File: config.mk
export PLATFORM = asap7
export DESIGN_NAME = wb_commit_unit
export DESIGN_NICKNAME = d
export VERILOG_FILES = /design/src/rtl/wb_commit_unit.sv
export SDC_FILE = /design/constraint.sdc
export NUM_CORES = 1
export LEC_CHECK = 0
export BUFFER_PORTS_ARGS = -buffer_cell BUFx4_ASAP7_75t_R
export CAP_MARGIN = 20
export CELL_PAD_IN_SITES_DETAIL_PLACEMENT = 1
export CELL_PAD_IN_SITES_GLOBAL_PLACEMENT = 2
export CORE_MARGIN = 1.5
export CORE_UTILIZATION = 44
export CORNER = BC
export CTS_BUF_LIST = BUFx2_ASAP7_75t_R
export CTS_CLUSTER_DIAMETER = 15
export DETAILED_ROUTE_END_ITERATION = 8
export GPL_TIMING_DRIVEN = 0
export MAX_ROUTING_LAYER = M5
export PLACE_DENSITY_LB_ADDON = 0.1
export SLEW_MARGIN = 20
export SYNTH_ARGS = -nofsm -noshare
export SYNTH_HDL_FRONTEND = slang
export SYNTH_SLANG_ARGS = --single-unit
File: constraint.sdc
# times in ps, capacitances in fF
create_clock -name clk -period 440 [get_ports clk]
set_input_delay 88 -clock clk [delete_from_list [all_inputs] [get_ports clk]]
set_output_delay 88 -clock clk [all_outputs]
set_load 0.5 [all_outputs]
File: src/rtl/wb_commit_unit.sv
// Write-back commit stage: selects and extends the GPR write value, drives the register-file
// write port and queues one trace record per retired instruction for a valid/ready debug port.
module wb_commit_unit #(
   parameter int TRACE_DEPTH = 8
) (
   input  logic        clk,
   input  logic        rst,
   input  logic        WB_Valid,
   input  logic [31:0] WB_PC,
   input  logic [1:0]  WB_WbSel,
   input  logic [4:0]  WB_Dst,
   input  logic        WB_RegsWr,
   input  logic        WB_Except,
   input  logic [31:0] WB_ALUOut,
   input  logic [31:0] WB_Hi,
   input  logic [31:0] WB_DMOut,
   input  logic [1:0]  WB_LoadSize,
   input  logic        WB_LoadSign,
   output logic        WB_Stall,
   output logic        RF_We,
   output logic [4:0]  RF_Waddr,
   output logic [31:0] RF_Wdata,
   output logic        Trace_Valid,
   input  logic        Trace_Ready,
   output logic [31:0] Trace_PC,
   output logic [3:0]  Trace_Wen,
   output logic [4:0]  Trace_Waddr,
   output logic [31:0] Trace_Wdata,
   output logic [31:0] Commit_Count
);

   localparam int AW = $clog2(TRACE_DEPTH);
   localparam int CW = AW + 1;
   localparam logic [CW-1:0] FULL_CNT = CW'(TRACE_DEPTH);

   typedef struct packed {
      logic [31:0] pc;
      logic        wen;
      logic [4:0]  waddr;
      logic [31:0] wdata;
   } rec_t;

   rec_t          mem [TRACE_DEPTH];
   rec_t          head;
   logic [AW-1:0] rd_ptr;
   logic [AW-1:0] wr_ptr;
   logic [CW-1:0] count;
   logic [31:0]   commit_cnt;
   logic [31:0]   wdata;
   logic          full;
   logic          commit;
   logic          push;
   logic          pop;

   function automatic logic [31:0] load_extract(input logic [31:0] word, input logic [1:0] off,
                                                input logic [1:0] size, input logic sgn);
      logic [7:0]  b;
      logic [15:0] h;
      case (off)
         2'd0:    b = word[7:0];
         2'd1:    b = word[15:8];
         2'd2:    b = word[23:16];
         default: b = word[31:24];
      endcase
      h = off[1] ? word[31:16] : word[15:0];
      case (size)
         2'b00:   load_extract = {{24{sgn & b[7]}}, b};
         2'b01:   load_extract = {{16{sgn & h[15]}}, h};
         default: load_extract = word;
      endcase
   endfunction

   always_comb begin
      wdata = WB_ALUOut;
      case (WB_WbSel)
         2'b01:   wdata = load_extract(WB_DMOut, WB_ALUOut[1:0], WB_LoadSize, WB_LoadSign);
         2'b10:   wdata = WB_PC + 32'd8;
         2'b11:   wdata = WB_Hi;
         default: wdata = WB_ALUOut;
      endcase
   end

   // A full FIFO only blocks when the consumer is not draining this cycle.
   assign full     = (count == FULL_CNT);
   assign WB_Stall = WB_Valid & ~WB_Except & full & ~Trace_Ready;
   assign commit   = WB_Valid & ~WB_Except & ~WB_Stall;
   assign push     = commit;
   assign pop      = Trace_Valid & Trace_Ready;

   assign RF_We    = commit & WB_RegsWr & (WB_Dst != 5'd0);
   assign RF_Waddr = WB_Dst;
   assign RF_Wdata = wdata;

   assign head         = mem[rd_ptr];
   assign Trace_Valid  = (count != '0);
   assign Trace_PC     = head.pc;
   assign Trace_Wen    = {4{head.wen}};
   assign Trace_Waddr  = head.waddr;
   assign Trace_Wdata  = head.wdata;
   assign Commit_Count = commit_cnt;

   always_ff @(posedge clk or posedge rst) begin
      if (rst) begin
         rd_ptr     <= '0;
         wr_ptr     <= '0;
         count      <= '0;
         commit_cnt <= '0;
      end else begin
         if (push) wr_ptr <= wr_ptr + 1'b1;
         if (pop)  rd_ptr <= rd_ptr + 1'b1;
         case ({push, pop})
            2'b10:   count <= count + 1'b1;
            2'b01:   count <= count - 1'b1;
            default: count <= count;
         endcase
         if (commit) commit_cnt <= commit_cnt + 32'd1;
      end
   end

   // Record storage carries no reset; occupancy alone decides what is visible.
   always_ff @(posedge clk) begin
      if (push) mem[wr_ptr] <= '{pc: WB_PC, wen: RF_We, waddr: WB_Dst, wdata: wdata};
   end

endmodule

==> results of run 1 <==
## state kept, by name, indices dropped and copies added, names as in the netlist
name	count
mem	560
Commit_Count	32
count	4
rd_ptr	3
wr_ptr	3
## metrics by stage
stage	hold WS, ps	area [um2]	power, mW
after floorplan	33.3	442	9.28
after global placement	34.0	478	10.6
after detailed placement	34.8	478	10.7
after CTS	14.2	491	11.9
after global routing	8.88	491	12.3
final	21.6	491	11.9
## where the power goes
group / total (mW) / switching (mW) / internal, mW
combinational: 6.08 / 2.68 / 3.40
sequential: 4.58 / 0.687 / 3.89
clock: 1.27 / 0.786 / 0.481
total: 11.9 / 4.15 / 7.77
## critical path: cells and delay by family
kind	cells	cell delay (ps)
compound gates	2	58
buf+inv	4	95
simple gates	4	91
## cell usage after synthesis, types with 26 or more instances
library cell	count
DFFHQNx1	560
BUFx2	331
AO21x1	486
OA211x2	215
AOI22x1	26
AND2x2	137
OAI21x1	48
XNOR2x2	41
OR3x1	108
OR2x2	83
OA21x2	282
AND3x1	75
DFFASRHQNx1	42
NOR2x1	256
AO221x1	30
NAND2x1	389
INVx1	295
## kinds of logic after synthesis
logic type,after synthesis,share of synthesized area (%)
AOI/OAI and AO/OA,1133,26.5
xor gates and xnor gates,65,2.38
adders and majority gates,2,0.0928
buffers and inverters,631,8.53
DFF,602,40.8
other,1,0.00995
and+or+nand+nor,1084,21.7
## layer usage
metal | vias up | GRT usage [%] | part of all wire [%]
M7 | - | - | 0
M6 | 0 | - | 0
M1 | 12500 | - | -
M3 | 2160 | 28.3 | 47
M2 | 19600 | 32.3 | 39
M5 | 0 | 3.26 | 3.7
M4 | 389 | 5.00 | 10
## final cells by class
cell class | instances | area, um2
flip-flops and latches | 602 | 179
repair buffers | 276 | 28.4
fillers | 6854 | 498
inverters | 295 | 12.9
clock buffers | 159 | 11.6
clock inverters | 18 | 1.08
multi-input cells | 2284 | 223
tie cells | 42 | 1.84
plain buffers | 335 | 24.7
well taps | 291 | 8.49
## how the worst max path moves through the flow
| stage | startpoint | endpoint | slack [ps] | depth (start not counted) |
|---|---|---|---|---|
| final | WB_ALUOut[1] | RF_Wdata[19] | 6 | 10 |
| after floorplan | WB_ALUOut[1] | RF_Wdata[19] | 93 | 8 |
| after detailed placement | WB_PC[3] | RF_Wdata[22] | 12 | 9 |
| after global placement | WB_PC[3] | RF_Wdata[22] | 15 | 9 |
| after CTS | rd_ptr[1]$_DFFE_PP0P_ | Trace_Wen[2] | -2 | 9 |
| after global routing | count[2]$_DFFE_PP0P_ | RF_We | 0.3 | 5 |
## repair_timing
item	4_1_cts	5_1_grt
resized for setup	5	6
pin swaps	0	1
setup endpoints to repair	43	34
hold endpoints to repair	0	0
==> reports/metrics.cfg, run 1 <==
[outcome]
outcome = finished clean

[sta]
fin_crit_ps = 434
setup_viol = 0
rsz0062_at_grt = false
max_freq_mhz = 2300
worstMarginPinSlew_ps = 147
setup-tns-final_ps = 0
drv_slew = 0
finalClockSkew_ps = 9.08
fin_crit_sh_pct = 98.6
hold_violations = 0
relSlewSlack_pct = 54.2
setup_slack_ps = 5.99

[cells_and_area]
post-route-util_pct = 49.6
diodes = 0
syn2layout_area_growth_pct = 11.7
layout_commonest_cell = DFFHQNx1
final_cell_mix = DFFHQNx1, AO21x1, BUFx2, NAND2x1, INVx1
layout.nets = 4087
final_cells = 4302
final_layout_size_suffix_gt1_share_pct = 39.2

[yosys]
postSynthCellCount = 3518
yosys.area.top_type = DFFHQNx1
netlist_area_um2 = 440
ys_types = 35
synth_seq_cells = 602
yosysWarnings = 1
ys.flop_type = DFFHQNx1
avgSynthCellArea_um2 = 0.125
synthTopCellsByArea = DFFHQNx1, AO21x1, NAND2x1
synth_top_area_share_pct = 37.1
yosysSeqAreaShare_pct = 40.8
async_reset_ff_share_pct = 6.98

[placement]
place_congestion = 0.723
numPlacedInstances = 4126
pre_cts_ws_ps = 12.4
io_buffers = 274
dp_hpwl_mm = 10.9

[critical_path]
crit_required_ps = 352
reg2reg_depth = 7
crit_arrival_ps = 346
path_cells = BUFx4 -> BUFx2 -> AND2x2 -> AO21x1 -> AND3x1 -> BUFx2 -> OR3x1 -> AOI22x1 -> NAND2x1 -> BUFx4
slowest_delay_ps = 41
r2r-end = mem[6][25]$_DFFE_PP_
worst_path_max_delay_cell = AOI22x1
endpoint_kind = output port
r2r-start = count[2]$_DFFE_PP0P_
criticalPathCategory = input port to output port
rrSetupSlack_ps = 93
crit_path_max_fanout = 10
cp-start-kind = input port

[global_route]
grt-ovfl-total = 0
grt_usage_pct = 18.3
grt_pass1_vias = 32000
grt_first_pass_wirelength_mm = 20.4
grt_max_degree = 16

[clock_tree]
cts_setup_buffers = 0
clockBufferDepth = 3
numCtsBuffers = 105
clk_latency_ps = 92
ctsHoldBuffers = 0
path_clk_slew_ps = 20
root_buffer = BUFx2
clkSinkCount = 602
cts_max_level = 3
cts_tree = done

[worst_hold_path]
min-delay-start = WB_PC[2]
worstHoldPathType = input port to flop
whs_endpoint = mem[5][40]$_DFFE_PP_
min_path_cells = 2

[die]
die_area_um2 = 1200
chipWidth_um = 34.6
ioPinCount = 289
core-area_um2 = 989
die_h_um = 34.6
initial_core_util_pct = 44.4
fp-row-count = 116

[drt]
wl_m2_mm = 5.58
wirelength_mm = 14.4
ant_nets = 0
wl_m4_mm = 1.52
viasPerCell = 8.05
m3_length_mm = 6.82
drt_iter0_drc = 848
vias = 34600
wl_per_cell_um = 3.36
dr.pass1.iters = 5
drc = 0

[pwr]
leakage_nw = 298
ir_drop_v = 0.00739
power_density_nw_per_um2 = 24300

[run]
maxCapViolations = 0

No activity file was read; power rests on OpenSTA's default activity.
==> run 2, diff against run 1 <==
--- a/config.mk
+++ b/config.mk
@@ -9,6 +9,7 @@
 export CAP_MARGIN = 20
 export CELL_PAD_IN_SITES_DETAIL_PLACEMENT = 1
 export CELL_PAD_IN_SITES_GLOBAL_PLACEMENT = 2
+export CORE_ASPECT_RATIO = 0.6
 export CORE_MARGIN = 1.5
 export CORE_UTILIZATION = 44
 export CORNER = BC
@@ -18,7 +19,6 @@
 export GPL_TIMING_DRIVEN = 0
 export MAX_ROUTING_LAYER = M5
 export PLACE_DENSITY_LB_ADDON = 0.1
-export SLEW_MARGIN = 20
 export SYNTH_ARGS = -nofsm -noshare
 export SYNTH_HDL_FRONTEND = slang
 export SYNTH_SLANG_ARGS = --single-unit
==> run 2 against run 1 <==
Effect of this change:
- worst hold slack got worse by 3.0 ps
- core utilization down 0.35 points
- wire length up 2.3%
- sequential power barely moved
- design area shrank 0.57%
- cell count down 1.8%
- sequential share of layout area is 0.21 points higher
- total power hardly changed
- first-iteration DRC count is 4.4% higher
- worst setup slack better by 9.1 ps
==> reports/metrics.cfg, run 2 (synthesized netlist as in run 1, its figures left out) <==
[clock_tree]
path_clk_slew_ps = 19  ; was 20 ps
cts_setup_buffers = 0  ; unchanged
root_buffer = BUFx2  ; unchanged
clkSinkCount = 602  ; unchanged
clk_latency_ps = 93  ; was 92 ps
cts_max_level = 3  ; unchanged
cts_tree = done  ; unchanged
numCtsBuffers = 100  ; was 105
clockBufferDepth = 3  ; unchanged

[drt]
wl_m4_mm = 1.67  ; was 1.52 mm
drt_iter0_drc = 885  ; was 848
drc = 0  ; unchanged
wl_m2_mm = 6.10  ; was 5.58 mm
vias = 35500  ; was 34600
wl_per_cell_um = 3.50  ; was 3.36 um
m3_length_mm = 6.46  ; was 6.82 mm
viasPerCell = 8.41  ; was 8.05
dr.pass1.iters = 4  ; was 5
wirelength_mm = 14.8  ; was 14.4 mm
ant_nets = 0  ; unchanged
top_layer = M5  ; unchanged

[global_route]
grt_max_degree = 23  ; was 16
grt-ovfl-total = 0  ; unchanged
grt_pass1_vias = 31900  ; was 32000
grt_first_pass_wirelength_mm = 20.7  ; was 20.4 mm
grt_usage_pct = 18.5  ; was 18.3%

[pwr]
power_density_nw_per_um2 = 24400  ; was 24300 nW/um2
p_total_mw = 11.9  ; about the same
leakage_nw = 298  ; about the same
ir_drop_v = 0.00476  ; was 0.00739 V

[die]
ioPinCount = 289  ; unchanged
die_h_um = 27.5  ; was 34.6 um
die_area_um2 = 1200  ; about the same
fp-row-count = 90  ; was 116
chipWidth_um = 43.8  ; was 34.6 um
core-area_um2 = 991  ; was 989 um2
initial_core_util_pct = 44.4  ; about the same

[sta]
fin_crit_ps = 425  ; was 434 ps
setup_viol = 0  ; unchanged
fin_crit_sh_pct = 96.6  ; was 98.6%
hold_violations = 0  ; unchanged
finalClockSkew_ps = 7.09  ; was 9.08 ps
relSlewSlack_pct = 61.6  ; was 54.2%
max_freq_mhz = 2350  ; was 2300 MHz
drv_slew = 0  ; unchanged
worstMarginPinSlew_ps = 123  ; was 147 ps
rsz0062_at_grt = false  ; unchanged

[critical_path]
crit_path_max_fanout = 10  ; unchanged
crit_arrival_ps = 337  ; was 346 ps
criticalPathCategory = input port to output port  ; unchanged
reg2reg_depth = 8  ; was 7
endpoint_kind = output port  ; unchanged
cp-start-kind = input port  ; unchanged
crit_required_ps = 352  ; about the same

[worst_hold_path]
min_path_cells = 2  ; unchanged
worstHoldPathType = input port to flop  ; unchanged

[cells_and_area]
regMostFlops = mem  ; unchanged
diodes = 0  ; unchanged
final_layout_size_suffix_gt1_share_pct = 39.0  ; was 39.2%
final_cell_mix = DFFHQNx1, AO21x1, BUFx2, NAND2x1, INVx1  ; unchanged
largest_reg_flops = 560  ; unchanged
layout.nets = 4083  ; was 4087
nFillCells = 6699  ; was 6854
syn2layout_area_growth_pct = 11.1  ; was 11.7%
final_cells = 4223  ; was 4302
layout_commonest_cell = DFFHQNx1  ; unchanged

[placement]
dp_hpwl_mm = 11.3  ; was 10.9 mm
io_buffers = 274  ; unchanged
numPlacedInstances = 4061  ; was 4126
place_congestion = 0.732  ; was 0.723

[outcome]
outcome = finished clean  ; unchanged

[run]
maxCapViolations = 0  ; unchanged

[run 2: worst paths after layout]
check | start | endpoint | slack [ps]
max reg2reg | count[2]$_DFFE_PP0P_ | mem[7][29]$_DFFE_PP_ | 114
min in group asynchronous | rst | rd_ptr[1]$_DFFE_PP0P_ | 21
max in group asynchronous | rst | Commit_Count[8]$_DFFE_PP0P_ | 338
min reg2reg | mem[6][8]$_DFFE_PP_ | mem[6][8]$_DFFE_PP_ | 35
max | WB_ALUOut[1] | RF_Wdata[16] | 15
min | WB_Dst[4] | mem[5][36]$_DFFE_PP_ | 19
[run 2: routing by layer]
metal	GRT usage [%]	vias up
M1	-	12500
M2	35.6	20000
M3	26.3	2551
M4	4.66	449
M5	3.35	0
M6	-	0
M7	-	-
[run 2: cell type report]
cell class / count / area (um2) / share of cell area, %
Timing Repair Buffer: 277 / 28.5 / 5.84
Clock inverter: 15 / 0.889 / 0.182
Tap cell: 226 / 6.59 / 1.35
Multi-Input combinational cell: 2284 / 223 / 45.6
Inverter: 295 / 13.0 / 2.65
Sequential cell: 602 / 179 / 36.7
Tie cell: 42 / 1.84 / 0.376
Buffer: 335 / 24.7 / 5.06
Clock buffer: 147 / 10.7 / 2.19
[run 2: timing repair]
action                                  CTS  global route
pin swaps                                 0             0
endpoints found under the hold margin     0             6
resized for setup                         4            10
endpoints found under the setup margin   46            54
hold buffers                              0             1
[run 2: worst max-delay path, cell delays in order]
cell	delay [ps]
BUFx4	17
BUFx2	24
AND2x2	21
AO21x1	18
AND3x1	25
BUFx2	31
OR3x1	27
AO32x1	28
BUFx2	27
BUFx4	24
[run 2: report_power, final]
group	switching (mW)	leakage, nW	internal [mW]
combinational	2.74	202	3.40
clock	0.777	6.90	0.445
sequential	0.685	89.2	3.89
[run 2: metrics by stage]
| stage | instance area (um2) | setup slack [ps] | hold slack, ps | utilization [%] | TNS, ps |
|---|---|---|---|---|---|
| after detailed placement | 477 | 16.1 | 34.4 | 48.1 | 0 |
| after CTS | 488 | -4.34 | 1.07 | 49.3 | -17.6 |
| after global placement | 476 | 19.4 | 34.2 | 48.1 | 0 |
| final | 488 | 15.1 | 18.6 | 49.3 | 0 |
| after global routing | 488 | 2.82 | 6.55 | 49.3 | 0 |
| after floorplan | 442 | 92.6 | 33.3 | - | 0 |
==> run 3, diff against run 2 <==
--- a/config.mk
+++ b/config.mk
@@ -17,7 +17,7 @@
 export CTS_CLUSTER_DIAMETER = 15
 export DETAILED_ROUTE_END_ITERATION = 8
 export GPL_TIMING_DRIVEN = 0
-export MAX_ROUTING_LAYER = M5
+export HOLD_SLACK_MARGIN = 6.0
 export PLACE_DENSITY_LB_ADDON = 0.1
 export SYNTH_ARGS = -nofsm -noshare
 export SYNTH_HDL_FRONTEND = slang
==> run 3 against run 2 <==
Effect of this change:
- clock-buffer cell count unchanged
- worst setup slack got worse by 2.6 ps
- non-clock buffer count unchanged
- clock power about the same
- largest power group unchanged
==> reports/metrics.cfg, run 3 (synthesized netlist as in run 1, its figures left out) <==
[clock_tree]
cts_setup_buffers = 0  ; unchanged
clockBufferDepth = 3  ; unchanged
cts_tree = done  ; unchanged
path_clk_slew_ps = 20  ; was 19 ps
numCtsBuffers = 100  ; unchanged
clkSinkCount = 602  ; unchanged
clk_latency_ps = 93  ; about the same
root_buffer = BUFx2  ; unchanged
cts_max_level = 3  ; unchanged

[drt]
ant_nets = 0  ; unchanged
viasPerCell = 8.44  ; was 8.41
drc = 0  ; unchanged
drt_iter0_drc = 829  ; was 885
vias = 35600  ; was 35500
dr.pass1.iters = 4  ; unchanged
wl_per_cell_um = 3.50  ; about the same
wirelength_mm = 14.8  ; about the same

[sta]
fin_crit_ps = 427  ; was 425 ps
hold_violations = 0  ; unchanged
setup-tns-final_ps = 0  ; unchanged
setup_viol = 0  ; unchanged
relSlewSlack_pct = 62.9  ; was 61.6%
rsz0062_at_grt = false  ; unchanged
drv_slew = 0  ; unchanged
max_freq_mhz = 2340  ; was 2350 MHz
fin_crit_sh_pct = 97.1  ; was 96.6%
finalClockSkew_ps = 7.97  ; was 7.09 ps
worstMarginPinSlew_ps = 119  ; was 123 ps

[die]
ioPinCount = 289  ; unchanged
initial_core_util_pct = 44.4  ; unchanged
die_area_um2 = 1200  ; unchanged
chipWidth_um = 43.8  ; unchanged
die_h_um = 27.5  ; unchanged
fp-row-count = 90  ; unchanged
core-area_um2 = 991  ; unchanged

[pwr]
leakage_nw = 298  ; unchanged
ir_drop_v = 0.00475  ; was 0.00476 V
power_density_nw_per_um2 = 24400  ; about the same

[placement]
numPlacedInstances = 4061  ; unchanged
io_buffers = 274  ; unchanged
place_congestion = 0.646  ; was 0.732
dp_hpwl_mm = 11.3  ; unchanged

[cells_and_area]
final_layout_size_suffix_gt1_share_pct = 39.0  ; unchanged
final_cells = 4223  ; unchanged
nFillCells = 6699  ; unchanged
layout.nets = 4083  ; unchanged
largest_reg_flops = 560  ; unchanged
post-route-util_pct = 49.3  ; unchanged
syn2layout_area_growth_pct = 11.1  ; unchanged
layout_commonest_cell = DFFHQNx1  ; unchanged
diodes = 0  ; unchanged
final_cell_mix = DFFHQNx1, AO21x1, BUFx2, NAND2x1, INVx1  ; unchanged
regMostFlops = mem  ; unchanged

[critical_path]
crit_arrival_ps = 339  ; was 337 ps
endpoint_kind = output port  ; unchanged
criticalPathCategory = input port to output port  ; unchanged
crit_path_max_fanout = 10  ; unchanged
cp-start-kind = input port  ; unchanged
crit_required_ps = 352  ; about the same

[global_route]
grt_pass1_vias = 31900  ; about the same
grt_usage_pct = 14.2  ; was 18.5%
grt_first_pass_wirelength_mm = 20.7  ; about the same
grt-ovfl-total = 0  ; unchanged
grt_max_degree = 23  ; unchanged

[run]
maxCapViolations = 0  ; unchanged

[worst_hold_path]
worstHoldPathType = input port to flop  ; unchanged

[outcome]
outcome = finished clean  ; unchanged

[run 3: cell counts in the layout (fill, tap and decap cells not counted)]
No cell type changed its count.
[run 3: path summary, 6_finish.rpt]
check | start | to | slack (ps) | cells past startpoint
setup / recovery | WB_ALUOut[1] | RF_Wdata[16] | 13 | 10
hold / removal | WB_Dst[4] | mem[5][36]$_DFFE_PP_ | 19 | 2
setup reg to reg | count[2]$_DFFE_PP0P_ | mem[7][29]$_DFFE_PP_ | 114 | 8
hold reg to reg | mem[6][8]$_DFFE_PP_ | mem[6][8]$_DFFE_PP_ | 35 | 1
max in group asynchronous | rst | Commit_Count[8]$_DFFE_PP0P_ | 335 | 5
min in group asynchronous | rst | rd_ptr[1]$_DFFE_PP0P_ | 23 | 3
[run 3: area by class of cell]
class / count / area, um2 / share of cell area, %
Multi-Input combinational cell: 2284 / 223 / 45.6
Inverter: 295 / 13.0 / 2.65
Clock buffer: 147 / 10.7 / 2.19
Buffer: 335 / 24.7 / 5.06
Sequential cell: 602 / 179 / 36.7
Timing Repair Buffer: 277 / 28.5 / 5.84
Tap cell: 226 / 6.59 / 1.35
Tie cell: 42 / 1.84 / 0.376
Clock inverter: 15 / 0.889 / 0.182
[run 3: repair_timing]
action                                  in CTS  in global routing
resized for setup                            4                 10
endpoints found under the setup margin      46                 54
hold buffers                                 1                  0
hold endpoints to repair                     6                  0
[run 3: metrics by stage]
step | hold WS [ps] | total power [mW] | area, um2 | setup slack (ps)
after CTS | 9.54 | 11.9 | 488 | -4.19
after global placement | 34.1 | 10.6 | 476 | 19.4
after detailed placement | 34.4 | 10.7 | 477 | 16.2
after global routing | 6.52 | 12.3 | 488 | 3.09
final | 18.7 | 11.9 | 488 | 12.5
after floorplan | 33.3 | 9.28 | 442 | 92.6
[run 3: worst max-delay path, stage by stage]
cell    delay [ps]
BUFx4           17
BUFx2           24
AND2x2          21
AO21x1          17
AND3x1          25
BUFx2           31
OR3x1           28
AO32x1          29
BUFx2           27
BUFx4           24
[run 3: power breakdown]
part	switching [mW]	total, mW	internal, mW	leakage (nW)
clock network	0.776	1.22	0.445	6.90
registers	0.686	4.57	3.89	89.2
logic	2.74	6.13	3.40	202
[run 3: per-layer routing]
layer / vias to the layer above / GRT usage, % / routed length, um
M7: - / 0 / 0
M5: 2 / 3.07 / 500
M3: 2601 / 26.6 / 6510
M4: 417 / 4.57 / 1680
M2: 20100 / 35.7 / 6080
M1: 12500 / - / -
M6: 0 / 0 / 0
